This run uses the ASAP7 PDK with modified .lib files. The gates' delay, capacitance and power values were changed, so the results differ from those of the original ASAP7. The other PDK files (.lef, .gds, wire RC) are unchanged.

File: src/rtl/ifu_fetch_ctrl.sv
// ifu_fetch_ctrl: instruction fetch control.
// Owns the fetch PC and drives a single-outstanding instruction-memory port.
// Presents one instruction per response to decode, and accepts redirects and
// hazard holds back from decode. A 1-entry skid buffer catches a response
// that lands while decode is holding.
module ifu_fetch_ctrl #(
   parameter int unsigned          DataWidth = 32,
   parameter logic [DataWidth-1:0] RESET_PC  = 32'h0000_0000,
   parameter logic [DataWidth-1:0] NOP_INST  = 32'h0000_0013
) (
   input  logic                 brq_clk,
   input  logic                 brq_rst,
   // instruction memory port
   output logic                 imem_req,
   output logic [DataWidth-1:0] imem_addr,
   input  logic                 imem_gnt,
   input  logic                 imem_rvalid,
   input  logic [DataWidth-1:0] imem_rdata,
   // redirect and hazard controls from decode
   input  logic                 idu_flush,
   input  logic [1:0]           idu_next_pc_sel,
   input  logic [DataWidth-1:0] idu_branch_addr,
   input  logic [DataWidth-1:0] idu_jal_addr,
   input  logic [DataWidth-1:0] idu_jalr_addr,
   input  logic                 idu_hold,
   // fetched instruction to decode
   output logic [DataWidth-1:0] ifu_fetch_inst,
   output logic [DataWidth-1:0] ifu_pc,
   output logic                 ifu_stall
);

   typedef enum logic [2:0] {
      ST_IDLE,      // one cycle after reset before the first request
      ST_REQ,       // request asserted, waiting for grant
      ST_WAIT,      // granted, waiting for the response
      ST_IDLE_BUF,  // skid buffer full, no new request until it drains
      ST_DISCARD    // waiting for the response of a killed request
   } state_t;

   state_t               state;
   logic [DataWidth-1:0] fetch_pc;
   logic [DataWidth-1:0] req_pc;
   logic                 buf_valid;
   logic [DataWidth-1:0] buf_inst;
   logic [DataWidth-1:0] buf_pc;

   logic [DataWidth-1:0] sel_target;
   logic [DataWidth-1:0] redirect_pc;
   logic                 redirect;
   logic                 handshake;
   logic                 resp_live;

   // A flush with sel=00 is not a redirect and is ignored everywhere.
   assign redirect    = idu_flush && (idu_next_pc_sel != 2'b00);
   assign handshake   = (state == ST_REQ) && imem_gnt;
   // Responses only count while a live request is outstanding; a stale rvalid
   // left over from before a reset or a flush is dropped by state alone.
   assign resp_live   = (state == ST_WAIT) && imem_rvalid;
   assign redirect_pc = {sel_target[DataWidth-1:2], 2'b00};
   // fetch_pc is only ever loaded with word-aligned values, so it drives the
   // address pins directly and moves only on a grant or a redirect.
   assign imem_addr   = fetch_pc;

   // Redirect target select from the decode next-PC code.
   // NOTE: every always_comb output gets a value on every path (default first) so no latch is inferred.
   always_comb begin
      sel_target = idu_branch_addr;
      case (idu_next_pc_sel)
         2'b10:   sel_target = idu_jal_addr;
         2'b11:   sel_target = idu_jalr_addr;
         default: sel_target = idu_branch_addr;
      endcase
   end

   // Fetch FSM, skid buffer and registered decode-facing outputs.
   // NOTE: sequential state uses non-blocking assignments only, so every register samples pre-edge values.
   always_ff @(posedge brq_clk or posedge brq_rst) begin
      if (brq_rst) begin
         state          <= ST_IDLE;
         fetch_pc       <= RESET_PC;
         req_pc         <= RESET_PC;
         imem_req       <= 1'b0;
         ifu_fetch_inst <= NOP_INST;
         ifu_pc         <= '0;
         ifu_stall      <= 1'b1;
         buf_valid      <= 1'b0;
         // NOTE: the buffer payload is reset too; only buf_valid is functional, but known contents keep waveforms clean.
         buf_inst       <= NOP_INST;
         buf_pc         <= '0;
      end else begin
         // Decode-facing outputs, in priority order.
         if (redirect) begin
            ifu_stall      <= 1'b1;
            ifu_fetch_inst <= NOP_INST;
            buf_valid      <= 1'b0;
         end else if (idu_hold) begin
            if (resp_live) begin
               buf_inst  <= imem_rdata;
               buf_pc    <= req_pc;
               buf_valid <= 1'b1;
            end
         end else if (buf_valid) begin
            ifu_fetch_inst <= buf_inst;
            ifu_pc         <= buf_pc;
            ifu_stall      <= 1'b0;
            buf_valid      <= 1'b0;
         end else if (resp_live) begin
            ifu_fetch_inst <= imem_rdata;
            ifu_pc         <= req_pc;
            ifu_stall      <= 1'b0;
         end else begin
            ifu_fetch_inst <= NOP_INST;
            ifu_stall      <= 1'b1;
         end

         // Request sequencing; imem_req is set together with each move into
         // or out of ST_REQ so the pin is a plain flop.
         case (state)
            ST_IDLE: begin
               if (redirect) fetch_pc <= redirect_pc;
               state    <= ST_REQ;
               imem_req <= 1'b1;
            end
            ST_REQ: begin
               if (handshake) begin
                  imem_req <= 1'b0;
                  if (redirect) begin
                     // The granted request is now stale; its response is dropped.
                     fetch_pc <= redirect_pc;
                     state    <= ST_DISCARD;
                  end else begin
                     req_pc   <= fetch_pc;
                     fetch_pc <= fetch_pc + DataWidth'(4);
                     state    <= ST_WAIT;
                  end
               end else if (redirect) begin
                  fetch_pc <= redirect_pc;
               end
            end
            ST_WAIT: begin
               if (redirect) begin
                  fetch_pc <= redirect_pc;
                  if (imem_rvalid) begin
                     state    <= ST_REQ;
                     imem_req <= 1'b1;
                  end else begin
                     state <= ST_DISCARD;
                  end
               end else if (imem_rvalid) begin
                  if (idu_hold || buf_valid) begin
                     state <= ST_IDLE_BUF;
                  end else begin
                     state    <= ST_REQ;
                     imem_req <= 1'b1;
                  end
               end
            end
            ST_IDLE_BUF: begin
               if (redirect) begin
                  fetch_pc <= redirect_pc;
                  state    <= ST_REQ;
                  imem_req <= 1'b1;
               end else if (!idu_hold) begin
                  // The buffer drains this cycle, so the next fetch can start.
                  state    <= ST_REQ;
                  imem_req <= 1'b1;
               end
            end
            ST_DISCARD: begin
               if (redirect) fetch_pc <= redirect_pc;
               if (imem_rvalid) begin
                  state    <= ST_REQ;
                  imem_req <= 1'b1;
               end
            end
            default: begin
               state    <= ST_IDLE;
               imem_req <= 1'b0;
            end
         endcase
      end
   end

endmodule

File: config.mk
export PLATFORM = asap7
export DESIGN_NAME = ifu_fetch_ctrl
export DESIGN_NICKNAME = d
export VERILOG_FILES = /design/src/rtl/ifu_fetch_ctrl.sv
export SDC_FILE = /design/constraint.sdc
export NUM_CORES = 1
export LEC_CHECK = 0
export BUFFER_PORTS_ARGS = -buffer_cell BUFx2_ASAP7_75t_R
export CAP_MARGIN = 20
export CORE_ASPECT_RATIO = 0.75
export CORE_MARGIN = 0.75
export CORE_UTILIZATION = 60
export CORNER = TC
export DETAILED_ROUTE_END_ITERATION = 7
export GPL_ROUTABILITY_DRIVEN = 0
export PLACE_DENSITY = 0.92
export SKIP_LAST_GASP = 1
export SYNTH_ARGS = -nofsm -noshare
export SYNTH_HDL_FRONTEND = slang
export SYNTH_SLANG_ARGS = --single-unit
export TC_NLDM_LIB_FILES = /design/modified/asap7sc7p5t_AO_RVT_TT_nldm_211120.lib /design/modified/asap7sc7p5t_INVBUF_RVT_TT_nldm_220122.lib /design/modified/asap7sc7p5t_OA_RVT_TT_nldm_211120.lib /design/modified/asap7sc7p5t_SIMPLE_RVT_TT_nldm_211120.lib /design/modified/asap7sc7p5t_SEQ_RVT_TT_nldm_220123.lib
File: constraint.sdc
# times in ps, capacitances in fF
create_clock -name brq_clk -period 2110 [get_ports brq_clk]
set_input_delay 105.5 -clock brq_clk [delete_from_list [all_inputs] [get_ports brq_clk]]
set_output_delay 105.5 -clock brq_clk [all_outputs]
set_load 1 [all_outputs]
File: asap7_excerpts/config.mk
# From asap7/config.mk (excerpt)
# A value set with ?= is a default, which the design's own settings replace.
export DONT_USE_CELLS          = *x1p*_ASAP7* *xp*_ASAP7*
export DONT_USE_CELLS          += SDF* ICG*
export IO_PLACER_H             ?= M4
export IO_PLACER_V             ?= M5
export PLACE_DENSITY ?= 0.60
export MIN_ROUTING_LAYER       ?= M2
export MIN_CLK_ROUTING_LAYER   ?= M4
export MAX_ROUTING_LAYER       ?= M7
File: asap7_excerpts/tech.lef
# From asap7/lef/asap7_tech_1x_201209.lef (excerpt)
LAYER M2
  TYPE ROUTING ;
  DIRECTION HORIZONTAL ;
  WIDTH 0.018 ;
  PITCH 0.045 0.036 ;
END M2
LAYER M3
  TYPE ROUTING ;
  DIRECTION VERTICAL ;
  PITCH 0.036 ;
  WIDTH 0.018 ;
END M3
LAYER M4
  TYPE ROUTING ;
  DIRECTION HORIZONTAL ;
  PITCH 0.048 ;
  WIDTH 0.024 ;
END M4
LAYER M5
  TYPE ROUTING ;
  DIRECTION VERTICAL ;
  PITCH 0.048 ;
  WIDTH 0.024 ;
END M5
LAYER M6
  TYPE ROUTING ;
  DIRECTION HORIZONTAL ;
  PITCH 0.064 ;
  WIDTH 0.032 ;
END M6
LAYER M7
  TYPE ROUTING ;
  DIRECTION VERTICAL ;
  PITCH 0.064 ;
  WIDTH 0.032 ;
  TYPE ROUTING ;
  DIRECTION VERTICAL ;
END M7
# From asap7/lef/asap7sc7p5t_28_R_1x_220121a.lef (excerpt)
SITE asap7sc7p5t
  CLASS CORE ;
  SIZE 0.054 BY 0.270 ;
END asap7sc7p5t
File: asap7_excerpts/setRC.tcl
# From asap7/setRC.tcl (excerpt)
# Resistance in kohm and capacitance in fF, per um of wire. Final timing uses extracted values instead.
set_layer_rc -layer M2 -resistance 4.62311E-02 -capacitance 1.84542E-01
set_layer_rc -layer M3 -resistance 3.63251E-02 -capacitance 1.53955E-01
set_layer_rc -layer M4 -resistance 2.03083E-02 -capacitance 1.89434E-01
set_layer_rc -layer M5 -resistance 1.93005E-02 -capacitance 1.71593E-01
set_layer_rc -layer M6 -resistance 1.18619E-02 -capacitance 1.76146E-01
set_layer_rc -layer M7 -resistance 1.25311E-02 -capacitance 1.47030E-01
set_wire_rc -signal -resistance 3.23151E-02 -capacitance 1.73323E-01
set_wire_rc -clock -resistance 5.13971E-02 -capacitance 1.44549E-01
File: asap7_excerpts/modified/cells.lib
/* Modified .lib (not the original ASAP7 values) */
/* Excerpt of the modified library that the flow read. Cells: for some kinds of gate, the type with
   the most instances after synthesis of the first run. It also covers part of the worst setup path
   after synthesis of the first run. Delay tables are given for some arcs of that path, cut to the
   rows and columns near its slews and loads. Where several tables fit an arc's edges, the slowest
   sets its delay; tables that set no delay on this path are left out. The other tables are samples,
   cut to their first index points. Units and nominal conditions, the same in each file, are given
   once. Other cells, attributes and tables are omitted. */
/* /design/modified/asap7sc7p5t_AO_RVT_TT_nldm_211120.lib (modified) */
library (asap7sc7p5t_AO_RVT_TT_nldm_211120) {
  delay_model : table_lookup;
  capacitive_load_unit (1,ff);
  leakage_power_unit : "1pW";
  time_unit : "1ps";
  voltage_unit : "1V";
  input_threshold_pct_fall : 50;
  input_threshold_pct_rise : 50;
  nom_voltage : 0.7;
  output_threshold_pct_fall : 50;
  output_threshold_pct_rise : 50;
  slew_lower_threshold_pct_fall : 10;
  slew_lower_threshold_pct_rise : 10;
  slew_upper_threshold_pct_fall : 90;
  slew_upper_threshold_pct_rise : 90;
  lu_table_template (delay_template_7x7_x1) {
    variable_1 : input_net_transition;
    variable_2 : total_output_net_capacitance;
  }
  cell (AO21x1_ASAP7_75t_R) {
    area : 0.08748;
    leakage_power () {
      value : 133.466;
    }
    pin (Y) {
      direction : output;
      function : "(A1 * A2) + (B)";
      max_capacitance : 46.08;
    }
    pin (A1) {
      direction : input;
      capacitance : 0.44482;
    }
    pin (A2) {
      direction : input;
      capacitance : 0.456016;
    }
    pin (B) {
      direction : input;
      capacitance : 0.45659;
    }
  }
  cell (AO22x2_ASAP7_75t_R) {
    area : 0.1458;
    pin (Y) {
      direction : output;
      function : "(A1 * A2) + (B1 * B2)";
      max_capacitance : 92.16;
      timing () {
        related_pin : "A2";
        timing_sense : positive_unate;
        timing_type : combinational;
        when : "(A1 * !B1 * B2)";
        cell_rise (delay_template_7x7_x1) {
          index_1 ("10, 20");
          index_2 ("1.44, 2.88");
          values ( \
            "29.5486, 34.2846", \
            "33.667, 38.3909" \
          );
        }
      }
    }
    pin (A1) {
      direction : input;
      capacitance : 0.408155;
    }
    pin (A2) {
      direction : input;
      capacitance : 0.446942;
    }
    pin (B1) {
      direction : input;
      capacitance : 0.436887;
    }
    pin (B2) {
      direction : input;
      capacitance : 0.467913;
    }
  }
}
/* /design/modified/asap7sc7p5t_INVBUF_RVT_TT_nldm_220122.lib (modified) */
library (asap7sc7p5t_INVBUF_RVT_TT_nldm_211120) {
  lu_table_template (delay_template_7x7_x1) {
    variable_1 : input_net_transition;
    variable_2 : total_output_net_capacitance;
  }
  power_lut_template (power_template_7x7_x1) {
    variable_1 : input_transition_time;
    variable_2 : total_output_net_capacitance;
  }
  cell (BUFx2_ASAP7_75t_R) {
    area : 0.0729;
    leakage_power () {
      value : 211.46;
    }
    pin (Y) {
      direction : output;
      function : "A";
      max_capacitance : 92.16;
      internal_power () {
        related_pin : "A";
        rise_power (power_template_7x7_x1) {
          index_1 ("5, 10, 20");
          index_2 ("1.44, 2.88, 5.76");
          values ( \
            "0.307614, 0.322324, 0.335608", \
            "0.301162, 0.314651, 0.329694", \
            "0.287733, 0.296344, 0.306003" \
          );
        }
      }
    }
    pin (A) {
      direction : input;
      capacitance : 0.454137;
    }
  }
  cell (BUFx3_ASAP7_75t_R) {
    area : 0.08748;
    pin (Y) {
      direction : output;
      function : "A";
      max_capacitance : 92.16;
      timing () {
        related_pin : "A";
        timing_sense : positive_unate;
        timing_type : combinational;
        cell_rise (delay_template_7x7_x1) {
          index_1 ("10, 20, 40");
          index_2 ("5.76, 11.52");
          values ( \
            "31.7872, 42.3528", \
            "36.1277, 46.58", \
            "43.3215, 53.9055" \
          );
        }
      }
    }
    pin (A) {
      direction : input;
      capacitance : 0.535152;
    }
  }
  cell (BUFx4f_ASAP7_75t_R) {
    area : 0.11664;
    pin (Y) {
      direction : output;
      function : "A";
      max_capacitance : 184.32;
      timing () {
        related_pin : "A";
        timing_sense : positive_unate;
        timing_type : combinational;
        cell_rise (delay_template_7x7_x1) {
          index_1 ("20, 40, 80");
          index_2 ("2.88, 5.76, 11.52");
          values ( \
            "28.7384, 33.1414, 41.1982", \
            "35.5828, 40.1239, 48.2831", \
            "44.983, 49.619, 57.7817" \
          );
        }
      }
    }
    pin (A) {
      direction : input;
      capacitance : 0.853561;
    }
  }
  cell (INVx1_ASAP7_75t_R) {
    area : 0.04374;
    leakage_power () {
      value : 63.9485;
    }
    pin (Y) {
      direction : output;
      function : "!A";
      max_capacitance : 46.08;
      timing () {
        related_pin : "A";
        timing_sense : negative_unate;
        timing_type : combinational;
        cell_rise (delay_template_7x7_x1) {
          index_1 ("5, 10");
          index_2 ("0.72, 1.44");
          values ( \
            "11.2587, 16.0412", \
            "14.18, 18.9339" \
          );
        }
      }
    }
    pin (A) {
      direction : input;
      capacitance : 0.526939;
    }
  }
}
/* /design/modified/asap7sc7p5t_OA_RVT_TT_nldm_211120.lib (modified) */
library (asap7sc7p5t_OA_RVT_TT_nldm_211120) {
  lu_table_template (delay_template_7x7_x1) {
    variable_1 : input_net_transition;
    variable_2 : total_output_net_capacitance;
  }
  cell (OA21x2_ASAP7_75t_R) {
    area : 0.10206;
    leakage_power () {
      value : 199.161;
    }
    pin (Y) {
      direction : output;
      function : "(A1 * B) + (A2 * B)";
      max_capacitance : 92.16;
    }
    pin (A1) {
      direction : input;
      capacitance : 0.393826;
    }
    pin (A2) {
      direction : input;
      capacitance : 0.415273;
    }
    pin (B) {
      direction : input;
      capacitance : 0.406584;
    }
  }
  cell (OAI21x1_ASAP7_75t_R) {
    area : 0.11664;
    pin (Y) {
      direction : output;
      function : "(!A1 * !A2) + (!B)";
      max_capacitance : 46.08;
      timing () {
        related_pin : "A2";
        timing_sense : negative_unate;
        timing_type : combinational;
        cell_rise (delay_template_7x7_x1) {
          index_1 ("20, 40");
          index_2 ("0.72, 1.44, 2.88");
          values ( \
            "16.282, 19.79, 26.2845", \
            "20.4365, 24.6237, 32.0945" \
          );
        }
      }
    }
    pin (A1) {
      direction : input;
      capacitance : 0.789804;
    }
    pin (A2) {
      direction : input;
      capacitance : 0.676273;
    }
    pin (B) {
      direction : input;
      capacitance : 0.88799;
    }
  }
}
/* /design/modified/asap7sc7p5t_SIMPLE_RVT_TT_nldm_211120.lib (modified) */
library (asap7sc7p5t_SIMPLE_RVT_TT_nldm_211120) {
  lu_table_template (delay_template_7x7_x1) {
    variable_1 : input_net_transition;
    variable_2 : total_output_net_capacitance;
  }
  power_lut_template (power_template_7x7_x1) {
    variable_1 : input_transition_time;
    variable_2 : total_output_net_capacitance;
  }
  cell (AND2x2_ASAP7_75t_R) {
    area : 0.08748;
    leakage_power () {
      value : 262.125;
    }
    pin (Y) {
      direction : output;
      function : "(A * B)";
      max_capacitance : 92.16;
    }
    pin (A) {
      direction : input;
      capacitance : 0.376994;
    }
    pin (B) {
      direction : input;
      capacitance : 0.410531;
    }
  }
  cell (AND5x2_ASAP7_75t_R) {
    area : 0.2916;
    pin (Y) {
      direction : output;
      function : "(A * B * C * D * E)";
      max_capacitance : 368.64;
      timing () {
        related_pin : "E";
        timing_sense : positive_unate;
        timing_type : combinational;
        cell_rise (delay_template_7x7_x1) {
          index_1 ("20, 40");
          index_2 ("5.76, 11.52");
          values ( \
            "79.5903, 99.4099", \
            "84.1564, 103.964" \
          );
        }
      }
    }
    pin (A) {
      direction : input;
      capacitance : 0.777984;
    }
    pin (B) {
      direction : input;
      capacitance : 0.740197;
    }
    pin (C) {
      direction : input;
      capacitance : 0.762698;
    }
    pin (D) {
      direction : input;
      capacitance : 0.739142;
    }
    pin (E) {
      direction : input;
      capacitance : 0.729249;
    }
  }
  cell (NAND2x1_ASAP7_75t_R) {
    area : 0.08748;
    leakage_power () {
      value : 137.766;
    }
    pin (Y) {
      direction : output;
      function : "(!A) + (!B)";
      max_capacitance : 46.08;
      timing () {
        related_pin : "A";
        timing_sense : negative_unate;
        timing_type : combinational;
        cell_rise (delay_template_7x7_x1) {
          index_1 ("5, 10, 20");
          index_2 ("0.72, 1.44, 2.88");
          values ( \
            "13.6978, 17.6105, 25.2421", \
            "15.9621, 20.0033, 27.6094", \
            "20.7909, 24.7559, 32.4563" \
          );
        }
      }
      internal_power () {
        related_pin : "B";
        rise_power (power_template_7x7_x1) {
          index_1 ("5, 10, 20");
          index_2 ("0.72, 1.44, 2.88");
          values ( \
            "0.244308, 0.254026, 0.261897", \
            "0.234696, 0.242311, 0.251118", \
            "0.225188, 0.230982, 0.239758" \
          );
        }
      }
    }
    pin (A) {
      direction : input;
      capacitance : 0.930772;
    }
    pin (B) {
      direction : input;
      capacitance : 0.930911;
    }
  }
  cell (NOR2x1_ASAP7_75t_R) {
    area : 0.08748;
    leakage_power () {
      value : 181.359;
    }
    pin (Y) {
      direction : output;
      function : "(!A * !B)";
      max_capacitance : 46.08;
      timing () {
        related_pin : "A";
        timing_sense : negative_unate;
        timing_type : combinational;
        cell_rise (delay_template_7x7_x1) {
          index_1 ("5, 10");
          index_2 ("0.72, 1.44");
          values ( \
            "12.06, 15.7057", \
            "14.0138, 17.6883" \
          );
        }
      }
    }
    pin (A) {
      direction : input;
      capacitance : 0.881197;
    }
    pin (B) {
      direction : input;
      capacitance : 0.895118;
    }
  }
  cell (OR4x1_ASAP7_75t_R) {
    area : 0.10206;
    leakage_power () {
      value : 150.117;
    }
    pin (Y) {
      direction : output;
      function : "(A) + (B) + (C) + (D)";
      max_capacitance : 46.08;
      timing () {
        related_pin : "A";
        timing_sense : positive_unate;
        timing_type : combinational;
        cell_rise (delay_template_7x7_x1) {
          index_1 ("5, 10");
          index_2 ("0.72, 1.44, 2.88");
          values ( \
            "17.2755, 21.1996, 28.6531", \
            "19.445, 23.3505, 30.8109" \
          );
        }
      }
    }
    pin (A) {
      direction : input;
      capacitance : 0.637907;
    }
    pin (B) {
      direction : input;
      capacitance : 0.590485;
    }
    pin (C) {
      direction : input;
      capacitance : 0.586121;
    }
    pin (D) {
      direction : input;
      capacitance : 0.606938;
    }
  }
  cell (TIEHIx1_ASAP7_75t_R) {
    area : 0.04374;
    leakage_power () {
      value : 1.31525;
    }
    pin (H) {
      direction : output;
      function : "1";
    }
  }
}
/* /design/modified/asap7sc7p5t_SEQ_RVT_TT_nldm_220123.lib (modified) */
library (asap7sc7p5t_SEQ_RVT_TT_nldm_220123) {
  lu_table_template (delay_template_7x7) {
    variable_1 : input_net_transition;
    variable_2 : total_output_net_capacitance;
  }
  power_lut_template (passive_power_template_7x1) {
    variable_1 : input_transition_time;
  }
  cell (DFFASRHQNx1_ASAP7_75t_R) {
    area : 0.37908;
    leakage_power () {
      value : 479.001;
    }
    pin (QN) {
      direction : output;
      function : "IQN";
      max_capacitance : 46.08;
      timing () {
        related_pin : "CLK";
        timing_sense : non_unate;
        timing_type : rising_edge;
        cell_rise (delay_template_7x7) {
          index_1 ("5, 10");
          index_2 ("0.72, 1.44");
          values ( \
            "85.6476, 94.3092", \
            "88.5279, 97.1867" \
          );
        }
      }
    }
    pin (CLK) {
      direction : input;
      capacitance : 0.36569;
      internal_power () {
        when : "(!D * !RESETN * !SETN * !QN)";
        rise_power (passive_power_template_7x1) {
          index_1 ("5, 10, 20");
          values ( \
            "0.38984, 0.385598, 0.378473" \
          );
        }
      }
    }
    pin (D) {
      direction : input;
      capacitance : 0.443726;
    }
    pin (RESETN) {
      direction : input;
      capacitance : 0.584434;
    }
    pin (SETN) {
      direction : input;
      capacitance : 0.852766;
    }
    ff (IQN,IQNN) {
      clear : "!SETN";
      clocked_on : "CLK";
      next_state : "!D";
      preset : "!RESETN";
    }
  }
}
(results with the modified .lib)
The excerpt's cells in the synthesized netlist of the first run
cells by type
  cell                           count  area (sq um)
  DFFASRHQNx1                    198    75.058
  INVx1                          179    7.829
  BUFx2                          169    12.320
  NAND2x1                        139    12.160
  OA21x2                         107    10.920
  AO21x1                         83     7.261
  AND2x2                         40     3.499
  NOR2x1                         20     1.750
  OR4x1                          18     1.837
  OAI21x1                        17     1.983
  BUFx3                          6      0.525
  BUFx4f                         4      0.467
  AND5x2                         1      0.292
  AO22x2                         1      0.146
  TIEHIx1                        1      0.044
  types not in the excerpt (23)  236    29.204
  all cells                      1,219  165.293

Worst setup path after synthesis of the first run, arc by arc
OpenSTA, ideal clock, no wires.

start of the path
  path type = input to register
  arrival at the input port = 105.5 ps

arc by arc
  cell     arc    edge in and out  slew at the input (ps)  fanout  output load (fF)  cell delay (ps)  arrival at the output (ps)
  BUFx2    A->Y   fall->fall       0.0                     10      4.45              30.4             135.9
  OAI21x1  A2->Y  fall->rise       26.0                    2       0.95              18.7             154.6
  BUFx3    A->Y   rise->rise       22.5                    10      5.99              37.4             192.0
  AND5x2   E->Y   rise->rise       29.2                    9       4.18              76.3             268.3
  BUFx4f   A->Y   rise->rise       43.6                    10      5.23              40.1             308.4
  BUFx4f   A->Y   rise->rise       22.1                    10      8.70              38.0             346.4
  AO32x1   A2->Y  rise->rise       31.1                    1       0.44              33.5             379.9
  AO22x2   A2->Y  rise->rise       14.8                    1       0.44              28.3             408.2

end of the path
  arrival = 408.2 ps
  data required time = 2,075.6 ps
  slack = 1,667.4 ps

(results with the modified .lib)
==> run summary, run 1 <==
CTS sink count = 198
Worst-path clk slew = 24 ps
Setup crit start = state[0]
Worst-Margin Slew = 281 ps
Number of nets in the layout = 1,626
Synth Instances = 1,219
Worst path slowest cell = DFFASRHQNx1
Cell Pwr Density = 2950 mW/mm²
Core Util, Final = 0.684
Grt total ovfl = 0
# port buffers = 227
Row count = 53
CP most frequent cell = AO21x1
Total Routing Usage GR = 0.127
First-pass DRT Iterations = 4
Reg2Reg Setup Slack = 1428 ps
R2r worst-path depth = 6
Worst-path fanout max = 65
Pin count of the biggest net entering global routing = 76
Library cells used by synthesis = 38
Final period utilization = 0.323
Share of cells above drive strength 1 = 0.333
Antenna cells = 0
Detail-routed via count per cell = 7.47
WP data arrival = 762 ps
Worst-Skew Late Latency = 114 ps
Drt total wl = 3470 µm
Seq/Total Area, Yosys = 0.454
Core area = 274 µm²
Fill count = 1,399
Clock Skew = 9.15 ps
Worst IR Drop VDD = 0.00121 V
Setup-failing EPs final = 0
Number of global-route vias before repair = 10,900
Crit Path Class = reg -> reg
Die area = 328 µm²
Leakage = 187 nW
Placed insts = 1,576
Total power = 0.553 mW
RSZ-0062 raised after global routing = no
DP HPWL = 2490 µm
YS warnings = 1
DR DRC count = 0
TNS Setup = 0 ps
Die Wd = 20.7 µm
Worst slew margin = 0.122
CTS HTree Levels = 4
Post-synth ARST share = 1.00
Pins Over Slew Limit = 0
Outcome = completed
#FFs+latches synth = 198
CP endpoint kind = register
Final hold vios = 0
Global-route wire length before repair = 5450 µm
Ys flop type = DFFASRHQNx1
Clk buf depth = 2
WL/cell = 2.15 µm
Initial DRC count = 431
Startpoint types = register
Resized cells post-CTS = 0
CTS tree = done
Area Growth Syn to Fin = 13.2%
DR vias = 12,000
Crit Reg-Reg Endpoint = imem_addr[14]
Layout Cells excl Fill = 1,609
CP required = 2190 ps
CP Cell Sequence = INVx1, AND5x2, BUFx3, AND4x1, AO21x1, AO21x1
# Max-Cap Violations = 0
Min-Delay Path Class = in -> async
Top Ports = 234
Die Y-Extent = 15.9 µm
Tmin final = 682 ps
CTS Buf Count = 17
Crit-path max cell delay = 169 ps
Worst r2r src = state[0]
CTS root buf = BUFx4
Final ANT Viol Nets = 0
Cell Area, Synth = 165 µm²
Setup Fix Bufs, Post-CTS = 0
Synthesized area per cell = 0.136 µm²
CTS hold repair buffers = 0
Initial Util = 0.604
Fmax = 1.47 GHz
-- cell families after synthesis --
family,count (synthesis),share of synthesized area
AO/OA/AOI/OAI,387,0.265
buffers and inverters,361,0.130
flip-flops,198,0.454
other,1,0.000265
AND/OR/NAND/NOR,272,0.150
-- placed cells by master, fill, tap and decap left out, drive strengths merged --
master and instances:
BUF 255, DFFASRHQN 198, TIEHI 198, INV 188
NAND2 140, OA21 107, AO21 83, AO22 42
AND2 41, OA211 38, OAI22 30, OA22 29
AO32 21, NOR2 20, OR4 20, OAI21 17
OR3 15, AND3 14, AOI21 11, OR2 8
AND4 6, AO221 5, CKINVDC 5, AND5 4
NOR3 3, AOI211 2, OR5 1, AOI22 1
OA33 1
-- critical path: cells and delay by family, from the launching register on --
family	cells	cell delay, ps
DFF	1	169
and+or+nand+nor	2	196
AOI/OAI and AO/OA	2	48
buffers and inverters	2	211
-- layout make-up --
cell class	instances	area, µm²	area share
sequential	198	75.1	0.401
clock inverter	13	2.58	0.0138
tie	198	8.66	0.0463
tap	106	3.09	0.0165
clock buffer	19	3.65	0.0195
multi-input combinational	659	68.7	0.367
inverter	180	7.98	0.0426
timing repair buffer	236	17.5	0.0932
-- synth_stat cells (all sizes together), types with 2 or more instances --
cell type | n | area [µm²]
AND3 | 14 | 1.22
NAND2 | 140 | 12.3
OA22 | 29 | 4.23
AND4 | 6 | 0.627
OA211 | 38 | 4.43
DFFASRHQN | 198 | 75.1
OR2 | 8 | 0.700
AND5 | 4 | 0.642
AO22 | 42 | 5.53
OAI21 | 17 | 1.98
AOI21 | 11 | 1.28
AND2 | 41 | 3.65
OR4 | 20 | 2.07
OAI22 | 30 | 4.37
AO21 | 83 | 7.26
OR3 | 15 | 1.31
INV | 180 | 7.89
OA21 | 107 | 10.9
AOI211 | 2 | 0.350
AO221 | 5 | 0.729
NOR2 | 20 | 1.75
BUF | 181 | 13.6
NOR3 | 3 | 0.481
AO32 | 21 | 2.45
-- per-stage QoR --
stage	setup WS, ps	area [µm²]	hold WS, ps
floorplan	871	174	84.6
global placement	1406	181	86.7
detailed placement	1389	181	87.3
CTS	1453	187	6.31
global route	1415	187	0.465
finish	1428	187	5.17
-- sequential cells by signal, summed over array words and instances, names as in the netlist, 3 cells and up --
register	count
ifu_pc	32
ifu_fetch_inst	32
buf_pc	32
buf_inst	32
req_pc	32
imem_addr	32
state	3
-- how the worst max path moves through the flow --
stage	end	slack, ps	cells past startpoint
2_1_floorplan	buf_inst[0]	871	1
3_3_place_gp	imem_addr[14]	1406	7
6_report	imem_addr[14]	1428	6
4_1_cts	imem_addr[14]	1453	6
5_1_grt	imem_addr[14]	1415	6
3_5_place_dp	imem_addr[14]	1389	7
-- per-layer routing --
layer | routed length [µm] | track usage | vias up
M2 | 1200 | 0.309 | 6477
M6 | 0 | 0 | 0
M3 | 1630 | 0.244 | 1043
M5 | 107 | 0.0257 | 2
M7 | 0 | 0 | -
M1 | - | - | 4333
M4 | 526 | 0.0511 | 158
-- power breakdown --
part | internal [mW] | switching (mW) | total (mW)
logic | 0.113 | 0.0669 | 0.180
clock network | 0.0683 | 0.0398 | 0.108
registers | 0.234 | 0.0311 | 0.265
Power figures use the tool's default switching activity.
==> inputs of run 2 (changes only) <==
--- a/config.mk
+++ b/config.mk
@@ -9,11 +9,11 @@
 export CAP_MARGIN = 20
 export CORE_ASPECT_RATIO = 0.75
 export CORE_MARGIN = 0.75
-export CORE_UTILIZATION = 60
+export CORE_UTILIZATION = 57
 export CORNER = TC
 export DETAILED_ROUTE_END_ITERATION = 7
 export GPL_ROUTABILITY_DRIVEN = 0
-export PLACE_DENSITY = 0.92
+export PLACE_DENSITY = 0.88
 export SKIP_LAST_GASP = 1
 export SYNTH_ARGS = -nofsm -noshare
 export SYNTH_HDL_FRONTEND = slang
==> constraint.sdc (replaced) <==
# times in ps, capacitances in fF
create_clock -name brq_clk -period 650 [get_ports brq_clk]
set_input_delay 32.5 -clock brq_clk [delete_from_list [all_inputs] [get_ports brq_clk]]
set_output_delay 32.5 -clock brq_clk [all_outputs]
set_load 1 [all_outputs]
(results with the modified .lib)
==> run 2 against run 1 <==
Against the previous run:
- fmax grew 21%
- via count up 6.9%
- routed wire length grew 7.2%
- largest power group unchanged
- first-iteration DRC count shrank 20%
==> run summary, run 2 (same netlist as run 1, synthesis figures left out) <==
WP data arrival = 645 ps (-117 ps)
Total Routing Usage GR = 0.130 (+0.00241)
Clock Skew = 9.36 ps (+0.210 ps)
Pins Over Slew Limit = 0 (unchanged)
Core Util, Final = 0.699 (+0.0151)
Antenna cells = 0 (unchanged)
Die area = 344 µm² (+4.8%)
Resized cells post-CTS = 0 (unchanged)
Pin count of the biggest net entering global routing = 82 (+7.9%)
Die Y-Extent = 16.2 µm (+2.3%)
Fill count = 1,371 (-2.0%)
Row count = 54 (+1.9%)
Final period utilization = 0.865 (+0.542)
CP endpoint kind = register
Setup-failing EPs final = 0 (unchanged)
Clk buf depth = 2 (unchanged)
CTS HTree Levels = 4 (unchanged)
Crit-path max cell delay = 151 ps (-19 ps)
DR DRC count = 0 (unchanged)
Fmax = 1.78 GHz (+21%)
Number of nets in the layout = 1,797 (+11%)
Commonest non-fill, non-tap cell in the layout = BUFx2
Leakage = 210 nW (+12%)
Initial DRC count = 345 (-20%)
CTS Buf Count = 17 (unchanged)
Share of cells above drive strength 1 = 0.401 (+0.0681)
Worst slew margin = 0.196 (+0.0739)
WL/cell = 2.08 µm (-3.2%)
DP HPWL = 2540 µm (+2.0%)
CTS tree = done
Most frequent cells in the layout = BUFx2, DFFASRHQNx1, TIEHIx1
Area Growth Syn to Fin = 21.2%
Startpoint types = register
DR vias = 12,800 (+6.9%)
Grt total ovfl = 0 (unchanged)
Crit Path Class = reg -> reg
Core area = 287 µm² (+4.8%)
CTS hold repair buffers = 152 (+152)
First-pass DRT Iterations = 4 (unchanged)
Top Ports = 234 (unchanged)
Final ANT Viol Nets = 0 (unchanged)
WP depth = 7 (+1)
CP Cell Sequence = INVx2, AND4x2, NAND2x2, BUFx3, NAND2x1, OA21x2, BUFx2
Final hold vios = 0 (unchanged)
CTS sink count = 198 (unchanged)
TNS Setup = 0 ps (unchanged)
# Max-Cap Violations = 0 (unchanged)
Worst-Skew Late Latency = 114 ps (about the same)
Worst-path fanout max = 27 (-58%)
M3 Wirelength = 1790 µm (+9.9%)
Largest delay share family, worst path = simple AND/OR/NAND/NOR gates
Initial Util = 0.577 (-0.0275)
R2r worst-path depth = 7 (+1)
RSZ-0062 raised after global routing = no
Global-route wire length before repair = 5860 µm (+7.6%)
WL M2 = 1290 µm (+7.3%)
Detail-routed via count per cell = 7.21 (-3.4%)
Worst path slowest cell = DFFASRHQNx1
Cell Pwr Density = 9510 mW/mm² (+220%)
Number of global-route vias before repair = 11,700 (+7.7%)
Drt total wl = 3710 µm (+7.2%)
Die Wd = 21.2 µm (+2.4%)
CTS root buf = BUFx4
Worst-path clk slew = 26 ps (+2 ps)
CP required = 733 ps (-1457 ps)
Bufs and invs on worst path = 3 (+1)
Min-Delay Path Class = in -> async
Setup Fix Bufs, Post-CTS = 0 (unchanged)
Outcome = completed
Worst-Margin Slew = 257 ps (-23.7 ps)
Worst IR Drop VDD = 0.00421 V (+250%)
WL M4 = 530 µm (+0.76%)
# port buffers = 227 (unchanged)
Tmin final = 562 ps (-120 ps)
run 2: path summary, 6_finish.rpt:
path | start | endpoint | slack (ps)
setup / recovery | state[1] | buf_inst[22] | 88
hold / removal | brq_rst | ifu_pc[12] | 1
setup reg to reg | state[1] | buf_inst[22] | 88
hold reg to reg | ifu_fetch_inst[10] | ifu_fetch_inst[10] | 85
max in group asynchronous | brq_rst | imem_addr[10] | 440
min in group brq_clk | idu_hold | ifu_fetch_inst[10] | 2
run 2: per-layer routing:
layer,share of wire,track usage
M2,0.35,0.314
M3,0.48,0.256
M4,0.14,0.0415
M5,0.027,0.0269
M6,0,0.000181
M7,0.00081,0.000997
run 2: cell type report:
type	instances	area [µm²]	share of cell area
Tie cell	198	8.66	0.0432
Multi-Input combinational cell	659	68.7	0.343
Sequential cell	198	75.1	0.375
Clock buffer	21	4.42	0.0220
Tap cell	108	3.15	0.0157
Inverter	180	8.03	0.0401
Timing Repair Buffer	407	30.3	0.151
Clock inverter	11	2.13	0.0106
run 2: metrics by stage:
stage | instances | total power [mW] | instance area [µm²] | hold WS, ps | setup slack [ps]
global placement | 1590 | 1.45 | 182 | 63.2 | 134
global route | 1782 | 1.95 | 200 | 0.176 | 68.6
detailed placement | 1590 | 1.46 | 182 | 63.5 | 125
floorplan | 1416 | 1.45 | 174 | 50.0 | 48.6
finish | 1782 | 1.91 | 200 | 1.01 | 87.7
CTS | 1774 | 1.90 | 200 | 0.0745 | 99.0
run 2: worst min-delay path, cell delays in order:
cell and delay, ps:
BUFx2 20, BUFx2 24, BUFx2 23, BUFx2 30
INVx8 37
run 2: power breakdown:
group	internal (mW)	switching [mW]
Sequential	0.760	0.0971
Clock	0.265	0.126
Combinational	0.424	0.233
Total	1.45	0.457
==> inputs of run 3 (changes only) <==
--- a/config.mk
+++ b/config.mk
@@ -9,11 +9,11 @@
 export CAP_MARGIN = 20
 export CORE_ASPECT_RATIO = 0.75
 export CORE_MARGIN = 0.75
-export CORE_UTILIZATION = 57
+export CORE_UTILIZATION = 25
 export CORNER = TC
 export DETAILED_ROUTE_END_ITERATION = 7
 export GPL_ROUTABILITY_DRIVEN = 0
-export PLACE_DENSITY = 0.88
+export PLACE_DENSITY = 0.5
 export SKIP_LAST_GASP = 1
 export SYNTH_ARGS = -nofsm -noshare
 export SYNTH_HDL_FRONTEND = slang
(results with the modified .lib)
==> run 3 against run 2 <==
Against the previous run:
- die area rose by 120%
- non-clock buffer count shrank 22
- clock skew is 0.74 ps lower
- critical path depth did not move
- clock power rose by 43%
- highest routed layer is now M5
==> run summary, run 3 (same netlist as run 1, synthesis figures left out) <==
Area Growth Syn to Fin = 23.0%
GR Layer Usage M3 = 0.124 (-0.132)
Setup-failing EPs final = 0 (unchanged)
Final ANT Viol Nets = 0 (unchanged)
# port buffers = 227 (unchanged)
Number of global-route vias before repair = 11,500 (-2.2%)
TNS Setup = 0 ps (unchanged)
Pin count of the biggest net entering global routing = 69 (-16%)
Detail-routed via count per cell = 6.67 (-7.4%)
CTS Buf Count = 17 (unchanged)
Core area = 656 µm² (+130%)
Crit Path Class = reg -> reg
CP Cell Sequence = INVx2, AND4x2, NAND2x2, BUFx3, NAND2x1, OA21x2, BUFx2
Number of nets in the layout = 1,775 (-1.2%)
Global-route wire length before repair = 6500 µm (+11%)
M4 Use GR = 0.0335 (-0.00809)
DR DRC count = 0 (unchanged)
Layout Cells excl Fill = 1,857 (+4.2%)
Row count = 82 (+52%)
Leakage = 215 nW (+2.6%)
Antenna cells = 0 (unchanged)
Worst-Skew Late Latency = 108 ps (-5 ps)
Startpoint types = register
Die Wd = 31.2 µm (+47%)
CTS tree = done
Fmax = 1.81 GHz (+1.8%)
Min-Delay Path Class = in -> reg
Clk buf depth = 2 (unchanged)
Commonest non-fill, non-tap cell in the layout = BUFx2
DP HPWL = 3080 µm (+21%)
M2 Track Usage GR = 0.173 (-0.141)
Grt total ovfl = 0 (unchanged)
Cell Pwr Density = 10,200 mW/mm² (+7.3%)
Final period utilization = 0.850 (-0.0155)
Setup Fix Bufs, Post-CTS = 0 (unchanged)
# Max-Cap Violations = 0 (unchanged)
CTS HTree Levels = 4 (unchanged)
First-pass DRT Iterations = 4 (unchanged)
CTS sink count = 198 (unchanged)
Resized cells post-CTS = 0 (unchanged)
Worst-path clk slew = 18 ps (-8 ps)
Worst-Margin Slew = 256 ps (-1.25 ps)
Clock Skew = 8.62 ps (-0.740 ps)
Final hold vios = 0 (unchanged)
Crit-path max cell delay = 143 ps (-7 ps)
Fill count = 3,103 (+130%)
CTS root buf = BUFx8
Outcome = completed
WP data arrival = 629 ps (-16 ps)
FF+latch area = 75.1 µm² (unchanged)
Worst IR Drop VDD = 0.00346 V (-18%)
Placed insts = 1,692 (+6.4%)
Initial DRC count = 244 (-29%)
Top Ports = 234 (unchanged)
Initial Util = 0.252 (-0.325)
Tmin final = 552 ps (-10.1 ps)
Worst slew margin = 0.200 (+0.00390)
Share of cells above drive strength 1 = 0.393 (-0.00834)
Multi-input gate area = 68.7 µm² (unchanged)
CP endpoint kind = register
Die Y-Extent = 23.8 µm (+46%)
Most frequent cells in the layout = BUFx2, DFFASRHQNx1, TIEHIx1
WL/cell = 2.32 µm (+11%)
GR peak layer = M2
Worst-path fanout max = 29 (+7.4%)
Pins Over Slew Limit = 0 (unchanged)
Worst path slowest cell = DFFASRHQNx1
RSZ-0062 raised after global routing = no
Drt total wl = 4310 µm (+16%)
CP required = 727 ps (-6 ps)
DR vias = 12,400 (-3.5%)
CTS hold repair buffers = 134 (-12%)
Total Routing Usage GR = 0.0708 (-0.0590)
Die area = 741 µm² (+120%)
## run 3: changes by cell type in the layout (fill, tap and decap cells not counted)
cell / delta
BUFx6f: +4
INVx5: -2
BUFx3: -1
INVx6: -1
BUFx8: +2
CKINVDCx6p67: -3
INVx8: -1
BUFx24: +2
BUFx16f: +16
CKINVDCx5p33: -1
BUFx4: -1
BUFx10: -17
INVx4: +2
BUFx2: -22
## run 3: cell type report
cell class / count / area share
sequential: 198 / 0.369
multi-input combinational: 659 / 0.338
timing repair buffer: 385 / 0.142
tie: 198 / 0.0426
inverter: 180 / 0.0395
clock buffer: 26 / 0.0365
tap: 206 / 0.0295
clock inverter: 5 / 0.00230
## run 3: path summary, 6_finish.rpt
kind / to / cells past startpoint / slack, ps / start
max: buf_inst[24] / 7 / 98 / state[1]
min: imem_addr[14] / 4 / 8 / idu_jal_addr[14]
max reg2reg: buf_inst[24] / 7 / 98 / state[1]
min reg2reg: ifu_fetch_inst[15] / 1 / 87 / ifu_fetch_inst[15]
max in group asynchronous: buf_inst[6] / 7 / 473 / brq_rst
min in group asynchronous: ifu_stall / 6 / 30 / brq_rst
## run 3: where the power goes
| group | leakage, nW | switching (mW) | internal (mW) | total (mW) |
|---|---|---|---|---|
| combinational | 139 | 0.238 | 0.420 | 0.658 |
| clock | 18.7 | 0.128 | 0.433 | 0.561 |
| sequential | 57.3 | 0.0928 | 0.762 | 0.855 |
| total | 215 | 0.459 | 1.61 | 2.07 |
## run 3: per-layer routing
layer	routed length [µm]	vias to the layer above
M1	-	4630
M2	1880	6969
M3	1880	653
M4	401	140
M5	147	0
M6	0	0
M7	0	-
## run 3: metrics by stage
| step | power (mW) | utilization | cell area (µm²) | hold WS [ps] | setup slack [ps] |
|---|---|---|---|---|---|
| 4_1_cts | 2.09 | 0.310 | 203 | 1.14 | 99.9 |
| 3_5_place_dp | 1.48 | 0.283 | 186 | 53.5 | 127 |
| 3_3_place_gp | 1.47 | 0.283 | 185 | 52.6 | 130 |
| 6_report | 2.07 | 0.310 | 203 | 7.97 | 97.8 |
| 5_1_grt | 2.14 | 0.310 | 203 | 0.787 | 73.3 |
| 2_1_floorplan | 1.45 | - | 174 | 50.0 | 48.6 |
## run 3: worst max-delay path: cells and delay by family (launching register included)
kind                   cells  cell delay, ps
buffers and inverters      3             160
AOI/OAI and AO/OA          1              28
and+or+nand+nor            3             180
DFF                        1             143
